==> config.mk <==
export PLATFORM = asap7
export DESIGN_NAME = alu_writeback_pipe
export DESIGN_NICKNAME = d
export VERILOG_FILES = /design/src/rtl/spu_pkg.sv /design/src/rtl/alu_wb_stage.sv /design/src/rtl/alu_writeback_pipe.sv
export SDC_FILE = /design/constraint.sdc
export NUM_CORES = 1
export LEC_CHECK = 0
export BUFFER_PORTS_ARGS = -buffer_cell BUFx4_ASAP7_75t_R
export CELL_PAD_IN_SITES_DETAIL_PLACEMENT = 0
export CELL_PAD_IN_SITES_GLOBAL_PLACEMENT = 2
export CORE_ASPECT_RATIO = 0.5
export CORE_UTILIZATION = 33
export CORNER = TC
export DETAILED_ROUTE_END_ITERATION = 10
export PLACE_DENSITY = 0.77
export SETUP_SLACK_MARGIN = 20.0
export SYNTH_ARGS = -nofsm -noshare
export SYNTH_HDL_FRONTEND = slang
export SYNTH_SLANG_ARGS = --single-unit
export TNS_END_PERCENT = 100
==> constraint.sdc <==
# times in ps, capacitances in fF
create_clock -name clk -period 435 [get_ports clk]
set_input_delay 108.75 -clock clk [delete_from_list [all_inputs] [get_ports clk]]
set_output_delay 108.75 -clock clk [all_outputs]
set_load 0.5 [all_outputs]
==> src/rtl/spu_pkg.sv <==
// Shared widths, saturation limit and the in-flight entry layout for the ALU writeback pipe.
package spu_pkg;

    localparam int unsigned DATA_W      = 128;
    localparam int unsigned REG_ADDR_W  = 7;
    localparam int unsigned STALL_CNT_W = 32;

    localparam logic [STALL_CNT_W-1:0] STALL_CNT_MAX = {STALL_CNT_W{1'b1}};

    typedef struct packed {
        logic                  valid;
        logic                  wr_en;
        logic [REG_ADDR_W-1:0] rt;
        logic [DATA_W-1:0]     data;
        logic                  zero;
    } wb_entry_t;

endpackage

==> src/rtl/alu_wb_stage.sv <==
// One pipeline slot: the valid bit is reset and flushable, the payload is captured only
// when a valid entry moves in, so it carries no reset.
module alu_wb_stage
    import spu_pkg::*;
(
    input  logic      clk,
    input  logic      rst_n,
    input  logic      advance,
    input  logic      load,
    input  logic      flush,
    input  wb_entry_t d,
    output wb_entry_t q
);

    logic                  valid_q;
    logic                  wr_en_q;
    logic [REG_ADDR_W-1:0] rt_q;
    logic [DATA_W-1:0]     data_q;
    logic                  zero_q;

    // Occupancy is carried by load; the incoming valid field is redundant here.
    logic unused_valid;
    assign unused_valid = d.valid;

    always_ff @(posedge clk or negedge rst_n) begin
        if (!rst_n) begin
            valid_q <= 1'b0;
        end else if (flush) begin
            valid_q <= 1'b0;
        end else if (advance) begin
            valid_q <= load;
        end
    end

    always_ff @(posedge clk) begin
        if (advance && load) begin
            wr_en_q <= d.wr_en;
            rt_q    <= d.rt;
            data_q  <= d.data;
            zero_q  <= d.zero;
        end
    end

    always_comb begin
        q       = '0;
        q.valid = valid_q;
        q.wr_en = wr_en_q;
        q.rt    = rt_q;
        q.data  = data_q;
        q.zero  = zero_q;
    end

endmodule

==> src/rtl/alu_writeback_pipe.sv <==
// LATENCY-deep hold pipe between the SIMD ALU and the register-file write port, with a
// youngest-first forwarding lookup (built only when ALU_WB_FORWARD_EN is defined).
module alu_writeback_pipe
    import spu_pkg::*;
#(
    parameter int unsigned LATENCY = 2
) (
    input  logic                   clk,
    input  logic                   rst_n,
    input  logic                   flush,
    input  logic                   in_valid,
    output logic                   in_ready,
    input  logic [DATA_W-1:0]      in_result,
    input  logic                   in_zero,
    input  logic [REG_ADDR_W-1:0]  in_rt,
    input  logic                   in_wr_en,
    output logic                   wb_valid,
    input  logic                   wb_ready,
    output logic [REG_ADDR_W-1:0]  wb_rt,
    output logic [DATA_W-1:0]      wb_data,
    output logic                   wb_zero,
    output logic                   wb_wr_en,
    input  logic [REG_ADDR_W-1:0]  fwd_ra,
    output logic                   fwd_hit,
    output logic [DATA_W-1:0]      fwd_data,
    output logic [STALL_CNT_W-1:0] stall_cnt
);

    if (LATENCY < 1 || LATENCY > 7) begin : g_bad_latency
        $error("alu_writeback_pipe: LATENCY must be 1..7");
    end

    wb_entry_t stage_d  [LATENCY];
    wb_entry_t stage_q  [LATENCY];
    logic      stage_ld [LATENCY];
    wb_entry_t out_q;
    logic      advance;
    logic      accept;
    logic [STALL_CNT_W-1:0] stall_cnt_q;

    assign out_q    = stage_q[LATENCY-1];
    assign advance  = !out_q.valid || wb_ready;
    assign in_ready = advance && !flush;
    assign accept   = in_valid && in_ready;

    // Stage 0 takes the ALU entry; every later stage takes its predecessor wholesale.
    for (genvar k = 0; k < LATENCY; k++) begin : g_stage
        if (k == 0) begin : g_head
            assign stage_d[k]  = '{valid: accept, wr_en: in_wr_en, rt: in_rt,
                                   data: in_result, zero: in_zero};
            assign stage_ld[k] = accept;
        end else begin : g_body
            assign stage_d[k]  = stage_q[k-1];
            assign stage_ld[k] = stage_q[k-1].valid;
        end

        alu_wb_stage u_stage (
            .clk     (clk),
            .rst_n   (rst_n),
            .advance (advance),
            .load    (stage_ld[k]),
            .flush   (flush),
            .d       (stage_d[k]),
            .q       (stage_q[k])
        );
    end

    // Payload registers are unreset, so the port is masked by the output valid bit.
    assign wb_valid = out_q.valid;
    assign wb_rt    = out_q.valid ? out_q.rt   : '0;
    assign wb_data  = out_q.valid ? out_q.data : '0;
    assign wb_zero  = out_q.valid && out_q.zero;
    assign wb_wr_en = out_q.valid && out_q.wr_en;

    always_ff @(posedge clk or negedge rst_n) begin
        if (!rst_n) begin
            stall_cnt_q <= '0;
        end else if (out_q.valid && !wb_ready && stall_cnt_q != STALL_CNT_MAX) begin
            stall_cnt_q <= stall_cnt_q + STALL_CNT_W'(1);
        end
    end

    assign stall_cnt = stall_cnt_q;

`ifdef ALU_WB_FORWARD_EN
    // Walk oldest to youngest so the youngest match is the one left standing.
    always_comb begin
        fwd_hit  = 1'b0;
        fwd_data = '0;
        for (int k = int'(LATENCY) - 1; k >= 0; k--) begin
            if (stage_q[k].valid && stage_q[k].wr_en && stage_q[k].rt == fwd_ra) begin
                fwd_hit  = 1'b1;
                fwd_data = stage_q[k].data;
            end
        end
    end
`else
    logic unused_fwd_ra;
    assign unused_fwd_ra = ^fwd_ra;
    assign fwd_hit       = 1'b0;
    assign fwd_data      = '0;
`endif

endmodule

==> asap7_excerpts/config.mk <==
# From asap7/config.mk (excerpt)
# A value set with ?= is a default, which the design's own settings replace.
export DONT_USE_CELLS          = *x1p*_ASAP7* *xp*_ASAP7*
export DONT_USE_CELLS          += SDF* ICG*
export IO_PLACER_H             ?= M4
export IO_PLACER_V             ?= M5
export MIN_ROUTING_LAYER       ?= M2
export MIN_CLK_ROUTING_LAYER   ?= M4
export MAX_ROUTING_LAYER       ?= M7
==> asap7_excerpts/tech.lef <==
# From asap7/lef/asap7_tech_1x_201209.lef (excerpt)
LAYER M2
  TYPE ROUTING ;
  DIRECTION HORIZONTAL ;
  WIDTH 0.018 ;
  PITCH 0.045 0.036 ;
END M2
LAYER M3
  TYPE ROUTING ;
  DIRECTION VERTICAL ;
  PITCH 0.036 ;
  WIDTH 0.018 ;
END M3
LAYER M4
  TYPE ROUTING ;
  DIRECTION HORIZONTAL ;
  PITCH 0.048 ;
  WIDTH 0.024 ;
END M4
LAYER M5
  TYPE ROUTING ;
  DIRECTION VERTICAL ;
  PITCH 0.048 ;
  WIDTH 0.024 ;
END M5
LAYER M6
  TYPE ROUTING ;
  DIRECTION HORIZONTAL ;
  PITCH 0.064 ;
  WIDTH 0.032 ;
END M6
LAYER M7
  TYPE ROUTING ;
  DIRECTION VERTICAL ;
  PITCH 0.064 ;
  WIDTH 0.032 ;
  TYPE ROUTING ;
  DIRECTION VERTICAL ;
END M7
# From asap7/lef/asap7sc7p5t_28_R_1x_220121a.lef (excerpt)
SITE asap7sc7p5t
  CLASS CORE ;
  SIZE 0.054 BY 0.270 ;
END asap7sc7p5t
==> asap7_excerpts/setRC.tcl <==
# From asap7/setRC.tcl (excerpt)
# kohm/um and fF/um, for estimates until the routed wires are extracted.
set_layer_rc -layer M2 -resistance 4.62311E-02 -capacitance 1.84542E-01
set_layer_rc -layer M3 -resistance 3.63251E-02 -capacitance 1.53955E-01
set_layer_rc -layer M4 -resistance 2.03083E-02 -capacitance 1.89434E-01
set_layer_rc -layer M5 -resistance 1.93005E-02 -capacitance 1.71593E-01
set_layer_rc -layer M6 -resistance 1.18619E-02 -capacitance 1.76146E-01
set_layer_rc -layer M7 -resistance 1.25311E-02 -capacitance 1.47030E-01
set_wire_rc -signal -resistance 3.23151E-02 -capacitance 1.73323E-01
set_wire_rc -clock -resistance 5.13971E-02 -capacitance 1.44549E-01
==> asap7_excerpts/cells.lib <==
/* An excerpt, not the whole library; the values are those that the flow read. It holds, for a
   selection of cell families, the type with the most instances after synthesis of the first run.
   Some cells of the worst setup path after layout of the first run are included. Delay tables are
   given for some arcs of that path, cut to the rows and columns near its slews and loads. Units and
   nominal conditions, the same in each file, are given once. Everything else is left out. */
/* asap7/lib/NLDM/asap7sc7p5t_AO_RVT_TT_nldm_211120.lib.gz */
library (asap7sc7p5t_AO_RVT_TT_nldm_211120) {
  delay_model : table_lookup;
  capacitive_load_unit (1,ff);
  leakage_power_unit : "1pW";
  time_unit : "1ps";
  voltage_unit : "1V";
  nom_temperature : 25;
  nom_voltage : 0.7;
  operating_conditions (PVT_0P7V_25C) {
    process : 1;
    temperature : 25;
    voltage : 0.7;
  }
  cell (AOI21x1_ASAP7_75t_R) {
    area : 0.11664;
    leakage_power () {
      value : 126.959;
    }
    pin (Y) {
      direction : output;
      function : "(!A1 * !B) + (!A2 * !B)";
    }
    pin (A1) {
      direction : input;
      capacitance : 1.11252;
    }
    pin (A2) {
      direction : input;
      capacitance : 0.963289;
    }
    pin (B) {
      direction : input;
      capacitance : 1.13437;
    }
  }
}
/* asap7/lib/NLDM/asap7sc7p5t_INVBUF_RVT_TT_nldm_220122.lib.gz */
library (asap7sc7p5t_INVBUF_RVT_TT_nldm_211120) {
  lu_table_template (delay_template_7x7_x1) {
    variable_1 : input_net_transition;
    variable_2 : total_output_net_capacitance;
  }
  cell (BUFx2_ASAP7_75t_R) {
    area : 0.0729;
    leakage_power () {
      value : 136.426;
    }
    pin (Y) {
      direction : output;
      function : "A";
    }
    pin (A) {
      direction : input;
      capacitance : 0.534279;
    }
  }
  cell (BUFx4_ASAP7_75t_R) {
    area : 0.10206;
    pin (Y) {
      direction : output;
      function : "A";
      timing () {
        related_pin : "A";
        timing_sense : positive_unate;
        timing_type : combinational;
        cell_fall (delay_template_7x7_x1) {
          index_1 ("10, 20, 40, 80");
          index_2 ("2.88, 5.76");
          values ( \
            "27.8941, 31.5193", \
            "31.4725, 35.1102", \
            "38.9116, 42.5448", \
            "50.9699, 54.8296" \
          );
        }
      }
    }
    pin (A) {
      direction : input;
      capacitance : 0.538751;
    }
  }
  cell (BUFx6f_ASAP7_75t_R) {
    area : 0.1458;
    pin (Y) {
      direction : output;
      function : "A";
      timing () {
        related_pin : "A";
        timing_sense : positive_unate;
        timing_type : combinational;
        cell_rise (delay_template_7x7_x1) {
          index_1 ("20, 40, 80");
          index_2 ("23.04, 46.08");
          values ( \
            "34.3126, 49.7557", \
            "39.4574, 54.9336", \
            "46.4557, 61.9693" \
          );
        }
      }
    }
    pin (A) {
      direction : input;
      capacitance : 1.20287;
    }
  }
}
/* asap7/lib/NLDM/asap7sc7p5t_SEQ_RVT_TT_nldm_220123.lib */
library (asap7sc7p5t_SEQ_RVT_TT_nldm_220123) {
  lu_table_template (delay_template_7x7) {
    variable_1 : input_net_transition;
    variable_2 : total_output_net_capacitance;
  }
  cell (DFFASRHQNx1_ASAP7_75t_R) {
    area : 0.37908;
    pin (QN) {
      direction : output;
      function : "IQN";
      timing () {
        related_pin : "CLK";
        timing_sense : non_unate;
        timing_type : rising_edge;
        cell_rise (delay_template_7x7) {
          index_1 ("20, 40");
          index_2 ("1.44, 2.88");
          values ( \
            "61.5683, 70.0939", \
            "67.1315, 75.668" \
          );
        }
      }
    }
    pin (CLK) {
      direction : input;
      capacitance : 0.462899;
    }
    pin (D) {
      direction : input;
      capacitance : 0.561679;
    }
    pin (RESETN) {
      direction : input;
      capacitance : 0.73979;
    }
    pin (SETN) {
      direction : input;
      capacitance : 1.07945;
    }
    ff (IQN,IQNN) {
      clear : "!SETN";
      clocked_on : "CLK";
      next_state : "!D";
      preset : "!RESETN";
    }
  }
  cell (DFFHQNx1_ASAP7_75t_R) {
    area : 0.2916;
    leakage_power () {
      value : 229.737;
    }
    pin (QN) {
      direction : output;
      function : "IQN";
    }
    pin (CLK) {
      direction : input;
      capacitance : 0.474736;
    }
    pin (D) {
      direction : input;
      capacitance : 0.558822;
    }
    ff (IQN,IQNN) {
      clocked_on : "CLK";
      next_state : "!D";
    }
  }
}
/* asap7/lib/NLDM/asap7sc7p5t_SIMPLE_RVT_TT_nldm_211120.lib.gz */
library (asap7sc7p5t_SIMPLE_RVT_TT_nldm_211120) {
  lu_table_template (delay_template_7x7_x1) {
    variable_1 : input_net_transition;
    variable_2 : total_output_net_capacitance;
  }
  cell (AND2x2_ASAP7_75t_R) {
    area : 0.08748;
    leakage_power () {
      value : 149.786;
    }
    pin (Y) {
      direction : output;
      function : "(A * B)";
    }
    pin (A) {
      direction : input;
      capacitance : 0.483326;
    }
    pin (B) {
      direction : input;
      capacitance : 0.526322;
    }
  }
  cell (NOR2x1_ASAP7_75t_R) {
    area : 0.08748;
    leakage_power () {
      value : 82.0628;
    }
    pin (Y) {
      direction : output;
      function : "(!A * !B)";
      timing () {
        related_pin : "A";
        timing_sense : negative_unate;
        timing_type : combinational;
        cell_fall (delay_template_7x7_x1) {
          index_1 ("20, 40, 80");
          index_2 ("0.72, 1.44");
          values ( \
            "13.661, 16.4268", \
            "18.1092, 21.9899", \
            "24.4864, 29.4085" \
          );
        }
      }
    }
    pin (A) {
      direction : input;
      capacitance : 1.00136;
    }
    pin (B) {
      direction : input;
      capacitance : 1.01718;
    }
  }
}
# Use of the excerpt's cells after synthesis of the first run
# synth_cells_by_type
cell_type	n	total_area_um2
NOR2x1	291	25.457
DFFHQNx1	274	79.898
BUFx2	189	13.778
AOI21x1	148	17.263
AND2x2	143	12.510
DFFASRHQNx1	34	12.889
other types (25)	275	25.209
all cells	1354	187.003

# Slew, load and delay along the final worst setup path of the first run
# With extracted wires. A load is pins plus wire; the timer also models wire resistance, so a delay can differ from the table's value at that load.
# layout_launch
path_kind	register to output
launch_clock_arrival_ps	87.5
# layout_arcs
cell_type	arc	edges	wire_delay_in_ps	input_slew_ps	load_fF	arc_delay_ps
DFFASRHQNx1	CLK to QN	rise to rise	0.0	21.2	1.94	64.8
BUFx6f	A to Y	rise to rise	0.1	31.3	29.41	33.3
BUFx6f	A to Y	rise to rise	8.6	59.4	28.82	43.3
NOR2x1	A to Y	rise to fall	6.6	55.4	1.07	22.6
BUFx4	A to Y	fall to fall	0.1	22.3	0.69	29.6
# layout_capture
arrival_ps	296.8
required_time_ps	326.2
slack_ps	29.5

==> results of run 1 <==
-- synthesized netlist by cell type --
| cell | instances |
|---|---|
| AND2x2 | 143 |
| AND3x1 | 11 |
| AND3x2 | 2 |
| AND4x1 | 1 |
| AND4x2 | 2 |
| AO21x1 | 137 |
| AOI21x1 | 148 |
| BUFx12f | 1 |
| BUFx2 | 189 |
| BUFx3 | 14 |
| BUFx4f | 3 |
| DFFASRHQNx1 | 34 |
| DFFHQNx1 | 274 |
| INVx1 | 37 |
| NAND2x1 | 1 |
| NOR2x1 | 291 |
| NOR3x1 | 4 |
| OA211x2 | 1 |
| OA21x2 | 4 |
| OA31x2 | 1 |
| OAI21x1 | 1 |
| OR2x2 | 5 |
| OR3x1 | 7 |
| OR4x1 | 9 |
| OR4x2 | 2 |
| OR5x1 | 9 |
| OR5x2 | 2 |
| TIEHIx1 | 1 |
| TIELOx1 | 1 |
| XNOR2x1 | 2 |
| XNOR2x2 | 17 |
-- cells by family (layout without fill, tap and decap cells) --
logic type	Yosys count	in the layout	share of synthesized area
DFF	308	308	0.4962
and+or+nand+nor	489	489	0.2337
other	2	163	0.0004678
buffers and inverters	244	404	0.09216
AOI/OAI and AO/OA	292	292	0.1610
xor gates and xnor gates	19	19	0.01645
-- final timing paths --
check | start | depth (start not counted) | slack, ps | endpoint
min in group clk | flush | 2 | 36 | g_stage[1].u_stage.valid_q
worst min-delay path | rst_n | 1 | 34 | stall_cnt[28]
worst max-delay path | g_stage[1].u_stage.valid_q | 4 | 29 | wb_data[112]
max in group asynchronous | rst_n | 1 | 371 | stall_cnt[16]
worst min register to register | g_stage[1].u_stage.data_q[93] | 1 | 53 | g_stage[1].u_stage.data_q[93]
worst max register to register | stall_cnt[19] | 5 | 80 | stall_cnt[28]
-- critical path, delay by kind of cell, from the launching register on --
kind | cells | cell delay, ps
buffers and inverters | 3 | 106
and+or+nand+nor | 1 | 23
DFF | 1 | 65
-- registers in the layout (all words and copies together) (netlist names) --
name                     cells
g_stage.u_stage.wr_en_q      2
g_stage.u_stage.rt_q        14
stall_cnt                   32
g_stage.u_stage.zero_q       2
g_stage.u_stage.data_q     256
g_stage.u_stage.valid_q      2
-- area by class of cell --
class,instances,share of cell area
tie,163,0.03158
clock inverter,7,0.004262
clock buffer,23,0.02815
timing repair buffer,337,0.1572
tap,156,0.02015
sequential,308,0.4110
inverter,37,0.007168
multi-input combinational,800,0.3406
-- per-layer routing --
layer  up-vias  GRT usage  part of all wire
M7           -          0                 0
M6           0          0                 0
M5           0    0.05083              0.12
M4         395    0.02796             0.074
M3         588     0.1471              0.47
M2        5852     0.1334              0.33
M1        4658          -                 -
-- stage by stage --
step / setup WS [ps] / utilization / power [uW] / cells
floorplan: 120.6 / - / 1485 / 1515
global placement: 69.44 / 0.3880 / 1595 / 1800
detailed placement: 65.23 / 0.3880 / 1599 / 1800
CTS: 29.13 / 0.4013 / 2214 / 1831
global route: 16.62 / 0.4016 / 2266 / 1831
finish: 29.49 / 0.4016 / 2194 / 1831
-- where the power goes --
part | switching, uW | leakage [uW] | internal [uW]
clock network | 307 | 0.0109 | 320
logic | 163 | 0.124 | 228
registers | 124 | 0.0691 | 1050
total | 594 | 0.204 | 1600
-- timing repair --
item | 4_1_cts | 5_1_grt
gates resized for setup | 1 | 3
endpoints found under the hold margin | 0 | 0
setup buffers | 1 | 0
endpoints found under the setup margin | 113 | 46
==> flow_results.org, run 1 <==
** Job
- Max-cap violations in this run came to 0.

** Detailed routing
- Mean number of vias per cell :: roughly 6.3
- Summing over every cut layer, the via total after detailed routing is about 11,000.
- Final routed wirelength across all metal layers :: 4.102 mm
- Number of DRC violations after detailed-routing iteration 0 :: approximately 190
- Total DRC errors in the routed layout :: 0
- After detailed routing, the average wire length per cell comes to around 2.2 microns.
- Detailed-routed wire length on M4 :: approximately 300 microns
- M3 Wirelength :: 1.927 mm
- Drt first pass iters :: 4
- After detailed routing, the wire length on M2 is 1.358 mm.
- In this run the remaining antenna-violating nets after routing total 0.

** Synth
- The share of the Yosys chip area taken by registers is 0.4962.
- Syn Inst Count :: between 1,000 and 1,500
- The synthesized design spends more area on one cell type than any other, namely DFFHQNx1.
- For this run, the number of Yosys warnings is 1.
- Area of the mapped netlist :: between 150 and 200 sq um
- Each instance of the synthesized netlist takes up on average between 0.1 and 0.15 sq um.
- Flip-flop and latch count after synthesis :: between 300 and 400
- By area the synthesized netlist is led by DFFHQNx1 43%, NOR2x1 14%, AOI21x1 9.2%.
- Area share of the largest cell type after synthesis :: 0.4273
- Count of unique library cells instantiated by Yosys :: 31

** Layout
- Relative to the synthesized area, the layout overhead comes to 20.74%.
- Antenna diode count :: 0
- Leaving out fill and tap cells, the most frequent cell in the layout is BUFx4.
- In the final layout, the share of cells above drive strength 1 is 0.3260.
- Leaving out fill and tap cells, the most frequent cells in the layout are 312 x BUFx4, 291 x NOR2x1, 274 x DFFHQNx1.
- Area of the multi-input gates :: ~77 sq um
- Register area :: 92.79 sq um
- Counting the fill cells in the layout gives roughly 2,800.
- After the last flow step, the layout net total stands at 1,813.
- Finished layout cell area :: roughly 230 sq um

** Worst setup path
- Worst-path cell with the longest stage delay :: DFFASRHQNx1
- In this design, the stage delay of the slowest critical-path cell is roughly 65 ps.
- CP Launch Type :: register
- Required time of the critical path :: ~330 ps
- CP max FO :: 25
- The signal on the critical path passes through BUFx6f > BUFx6f > NOR2x1 > BUFx4.
- Critical setup path kind :: register to primary output
- Most common cell on crit path :: BUFx6f
- At the worst endpoint, the arrival time is approximately 300 ps.
- STA classifies the critical path endpoint as a primary output.

** Pwr
- Leakage power figure :: between 0.2 and 0.25 uW
- Cell area power density :: 9715 nW/um^2
- Peak supply drop :: 3.705 mV

** Global route
- Summed over all layers, the global routing overflow is 0.
- Entering global routing, the biggest net connects ~90 pins.
- The via count of the first global-routing pass was between 10,000 and 15,000.
- The first global-routing pass estimated 6.225 mm of wire.
- GRT Util Overall :: 0.07290

** Floorplanning
- Core Region :: roughly 560 sq um
- roughly 450 I/O pins were placed.
- Horizontal die dimension :: ~36 microns
- Starting Density :: 0.3326
- The floorplan step set the die height to about 19 microns.
- Standard-cell rows :: 62
- Area enclosed by the die boundary :: 671.7 sq um

** STA
- The tightest hold path in the finished design has a slack of ~34 ps.
- Ratio of final minimum period to clock period :: 0.9322
- Based on the critical path, the design can be clocked at up to roughly 2500 MHz.
- Setup-violating endpoint count in the final report :: 0
- Fin crit period :: around 400 ps
- Setup total negative slack on the finished layout was measured at 0 ps.
- Setup repair after global routing missed its margin :: true
- The hold violation count in the final report came to 0.
- Number of pins exceeding their max-slew limit in the final report :: 0
- Slew headroom :: 0.4913
- Slew at the pin with the worst max-slew slack :: between 150 and 200 ps
- Worst setup skew after layout :: 9.109 ps

** Clock tree
- After clock tree synthesis, the clock-pin slew on the worst setup and hold paths is between 20 and 25 ps.
- The cell sitting at the root of the clock tree is a BUFx8.
- At the later pin of the worst-skew pair, clock insertion delay measures 90 ps.
- TritonCTS built the clock tree.
- Number of hold buffers added after CTS :: 0
- Clock tree synthesis inserted a total of 17 buffers.
- No sink is reached through more buffers than the 3 on the longest clock path.
- For this design, the sink count on the clock tree is 308.
- In this run the number of H-tree levels came out at 1.

** Placed design
- Placed inst area :: roughly 220 sq um
- Detailed placement ended at an HPWL of 3.104 mm.
- At the end of routability-driven placement, the weighted congestion stood at about 0.53.
- Count of buffers inserted at the top-level ports :: about 310

** Worst hold path
- In this run the worst hold path is classified as input port to asynchronous set/reset pin.

** Outcome
- Status :: completed
(Power assumes the default switching activity.)
==> run 2: changes to the inputs <==
- CORE_UTILIZATION: 33 -> 34
- PLACE_DENSITY: 0.77 -> 0.79
- SYNTH_HIERARCHICAL: default -> 1
- SYNTH_MINIMUM_KEEP_SIZE: default -> 0
==> run 2 against run 1 <==
Sequential power about the same; power about the same; sequential share of layout area down 2.9 points; critical path depth unchanged; final cell count increased by 15%; first-iteration DRC count increased by 13%; worst hold slack about the same; global-route usage grew 0.15 points; clock power down 9.1%; clock skew down 1.2 ps; area after synthesis rose by 13%; maximum frequency grew 0.58%; largest cell class unchanged.
==> flow_results.org, run 2 <==
** Clock tree
- The cell sitting at the root of the clock tree is a BUFx8.
- Buffers inserted during clock tree synthesis total 17.
- Hold repair after CTS inserted 0 buffers.
- Register clock-pin slew on the reported worst setup and hold paths :: ~19 ps
- Clock tree synthesis found a total of 308 sinks.
- The clock reaches the later pin of the worst-skew pair after ~87 ps.
- TritonCTS built the clock tree.
- Worst-case clock buffer depth :: 3
- In this run the number of H-tree levels came out at 1.

** Pwr
- Leakage power figure :: approximately 0.22 uW
- Across the VDD grid, the largest voltage drop is around 2.9 mV.
- Dividing total power by cell area gives a power density of 9033 nW/um^2.

** Global route
- For this run, the total global-route usage over all layers was measured as 0.07443.
- Via count of the first global-routing pass :: roughly 13,000
- Largest net degree at the start of global routing :: roughly 110
- After global routing the overflow that remains totals 0.
- The first global-routing pass estimated between 6 and 7 mm of wire.

** Detailed routing
- For this block, the via count after detailed routing is between 10,000 and 15,000.
- After detailed routing, the number of vias per cell comes to 6.245.
- Drt first pass iters :: 4
- After detailed routing, the wire length on M2 is 1.489 mm.
- The routed design has ~4.6 mm of wire.
- For this run, design rule violations remaining after detail routing come to 0.
- Number of DRC violations after detailed-routing iteration 0 :: between 200 and 250
- Residual antenna-violating net count after detailed routing :: 0
- After detailed routing, the average wire length per cell comes to 2.159 microns.
- In the detailed route, the total length drawn on M3 is about 2.2 mm.
- Detailed routing placed a total of about 290 microns of wire on M4.

** STA
- Clock skew on the completed layout was measured at just under 8 ps.
- The hold violation count in the final report was 0.
- FMAX :: between 2000 and 2500 MHz
- Setup repair after global routing missed its margin :: false
- Fin Setup TNS :: 0 ps
- Dividing the final minimum period by the clock period gives 0.9268.
- Number of pins exceeding their max-slew limit in the final report :: 0
- The routed design could run at a clock period as short as just over 400 ps.
- Setup-violating endpoint count in the final report :: 0
- Slew headroom :: 0.1482
- Worst hold margin :: between 30 and 40 ps
- Slew at the pin with the worst max-slew slack :: around 270 ps

** Floorplanning
- The die is 37.19 microns wide.
- Standard-cell rows :: 64
- The initial utilization of the core area, before any placement, comes to 0.3465.
- Io pins :: 449
- Area enclosed by the die boundary :: 728.6 sq um
- After floorplanning, the core was sized to cover roughly 610 sq um.
- The die is 19.59 microns tall.

** Layout
- g_stage.u_stage/data_q holds more flip-flops than any other register.
- The register with the most flip-flops in the layout has approximately 260 of them.
- Number of nets in the final layout :: 2,088
- Area growth from synthesis to layout :: 15.36%
- # fillers :: about 3,100
- Of the cells placed in the final design, the portion with a size suffix greater than 1 is 0.3150.
- The top cell types in the final layout, fill and taps aside, are 312 x BUFx4, 311 x INVx1, 277 x AOI21x1.
- Antenna diode count :: 0
- Leading cell type in the layout, fill and taps excluded :: BUFx4

** Job
- Across the run, the number of max-cap violations was 0.

** Worst setup path
- At the worst endpoint, the required time is around 330 ps.
- CP max FO :: roughly 50
- Element type at the critical path end :: primary output
- The worst setup path is launched from a register.
- Critical setup path kind :: register to primary output
- Arrival time reported for the critical path endpoint :: 294 ps

** Synth
- Flip-flop and latch count after synthesis :: roughly 300
- Most repeated cell in the gate-level netlist after synthesis :: INVx1
- Synthesis handed over a netlist of between 1,500 and 2,000 instances.
- The synthesized netlist contains 31 unique library cells.
- Area of the mapped netlist :: roughly 210 sq um
- Most area-hungry cell type in the Yosys netlist :: DFFHQNx1
- Top cells by area in the synthesized netlist :: DFFHQNx1 38%, AOI21x1 15%, AO21x1 8.7%
- Averaged over all synthesized cells, the footprint is around 0.13 sq um.
- The share of the Yosys chip area taken by registers is 0.4408.
- By count the netlist is led by 313 x INVx1, 277 x AOI21x1, 274 x DFFHQNx1.
- Area share of the largest cell type after synthesis :: 0.3796
- Most used DFF post-synth :: DFFHQNx1
- The Yosys step of the flow raised 34 warnings.
- Of all flip-flops after synthesis, the portion carrying an async set or reset was 0.1104.

** Outcome
- Status :: completed

** Worst hold path
- Worst min path class :: input port to asynchronous set/reset pin

** Placed design
- Routability-driven placement finished with a final weighted congestion of approximately 0.53.
- Summed over all nets, the half-perimeter wirelength after detailed placement is 3.313 mm.
- Count of buffers inserted at the top-level ports :: ~310
[run 2: routing by layer]
| metal | up-vias | track usage | part of all wire |
|---|---|---|---|
| M1 | 5469 | - | - |
| M2 | 6711 | 0.1362 | 0.33 |
| M3 | 608 | 0.1552 | 0.49 |
| M4 | 389 | 0.02359 | 0.064 |
| M5 | 0 | 0.05006 | 0.12 |
| M6 | 0 | 0 | 0 |
| M7 | - | 0 | 0 |
[run 2: cell families after synthesis]
kind of cell / Yosys count / synth area share
AND/OR/NAND/NOR: 211 / 0.09289
buffers and inverters: 559 / 0.1716
AO/OA/AOI/OAI: 562 / 0.2776
flip-flops: 308 / 0.4408
other: 4 / 0.0008313
XOR/XNOR: 21 / 0.01621
[run 2: layout make-up]
type | count | area, sq um | share of cell area
Timing Repair Buffer | 342 | 35.95 | 0.1481
Multi-Input combinational cell | 794 | 82.27 | 0.3389
Clock inverter | 4 | 0.2916 | 0.001201
Clock buffer | 25 | 5.905 | 0.02432
Tap cell | 161 | 4.695 | 0.01934
Tie cell | 163 | 7.130 | 0.02936
Sequential cell | 308 | 92.79 | 0.3822
Inverter | 313 | 13.76 | 0.05669
[run 2: path summary, 6_finish.rpt]
kind	cells after the start	slack (ps)	to	start
min in group clk	2	48	g_stage[0].u_stage/data_q[62]	in_result[62]
hold reg to reg	1	59	stall_cnt[31]	stall_cnt[31]
setup reg to reg	7	56	g_stage[0].u_stage/data_q[75]	g_stage[1].u_stage/valid_q
hold / removal	1	34	stall_cnt[23]	rst_n
setup / recovery	4	32	wb_data[58]	g_stage[1].u_stage/valid_q
max in group asynchronous	1	369	g_stage[1].u_stage/valid_q	rst_n
[run 2: worst max-delay path, stage by stage, from the launching register on]
cell and delay (ps):
DFFASRHQNx1 66, INVx3 22, BUFx12f 28, AND2x4 40, BUFx4 25
[run 2: through the flow]
| stage | utilization | power [uW] | cell area [sq um] | setup WS, ps | cells |
|---|---|---|---|---|---|
| floorplan | - | 1582 | 217.4 | 112.7 | 1824 |
| global placement | 0.3864 | 1650 | 234.7 | 62.62 | 2076 |
| global route | 0.3997 | 2272 | 242.8 | 24.93 | 2110 |
| detailed placement | 0.3864 | 1656 | 234.7 | 63.74 | 2076 |
| finish | 0.3997 | 2193 | 242.8 | 31.82 | 2110 |
| CTS | 0.3971 | 2212 | 241.2 | 30.71 | 2107 |
[run 2: where the power goes]
part           leakage [uW]  switching [uW]  internal (uW)  total (uW)
combinational         0.141             183            254         437
clock               0.00924             288            282         570
sequential           0.0690             120           1070        1190
total                 0.219             591           1600        2190
[run 2: timing repair]
item,4_1_cts,5_1_grt
setup buffers,2,2
pin swaps,0,8
setup endpoints to repair,76,34
resized for setup,5,18
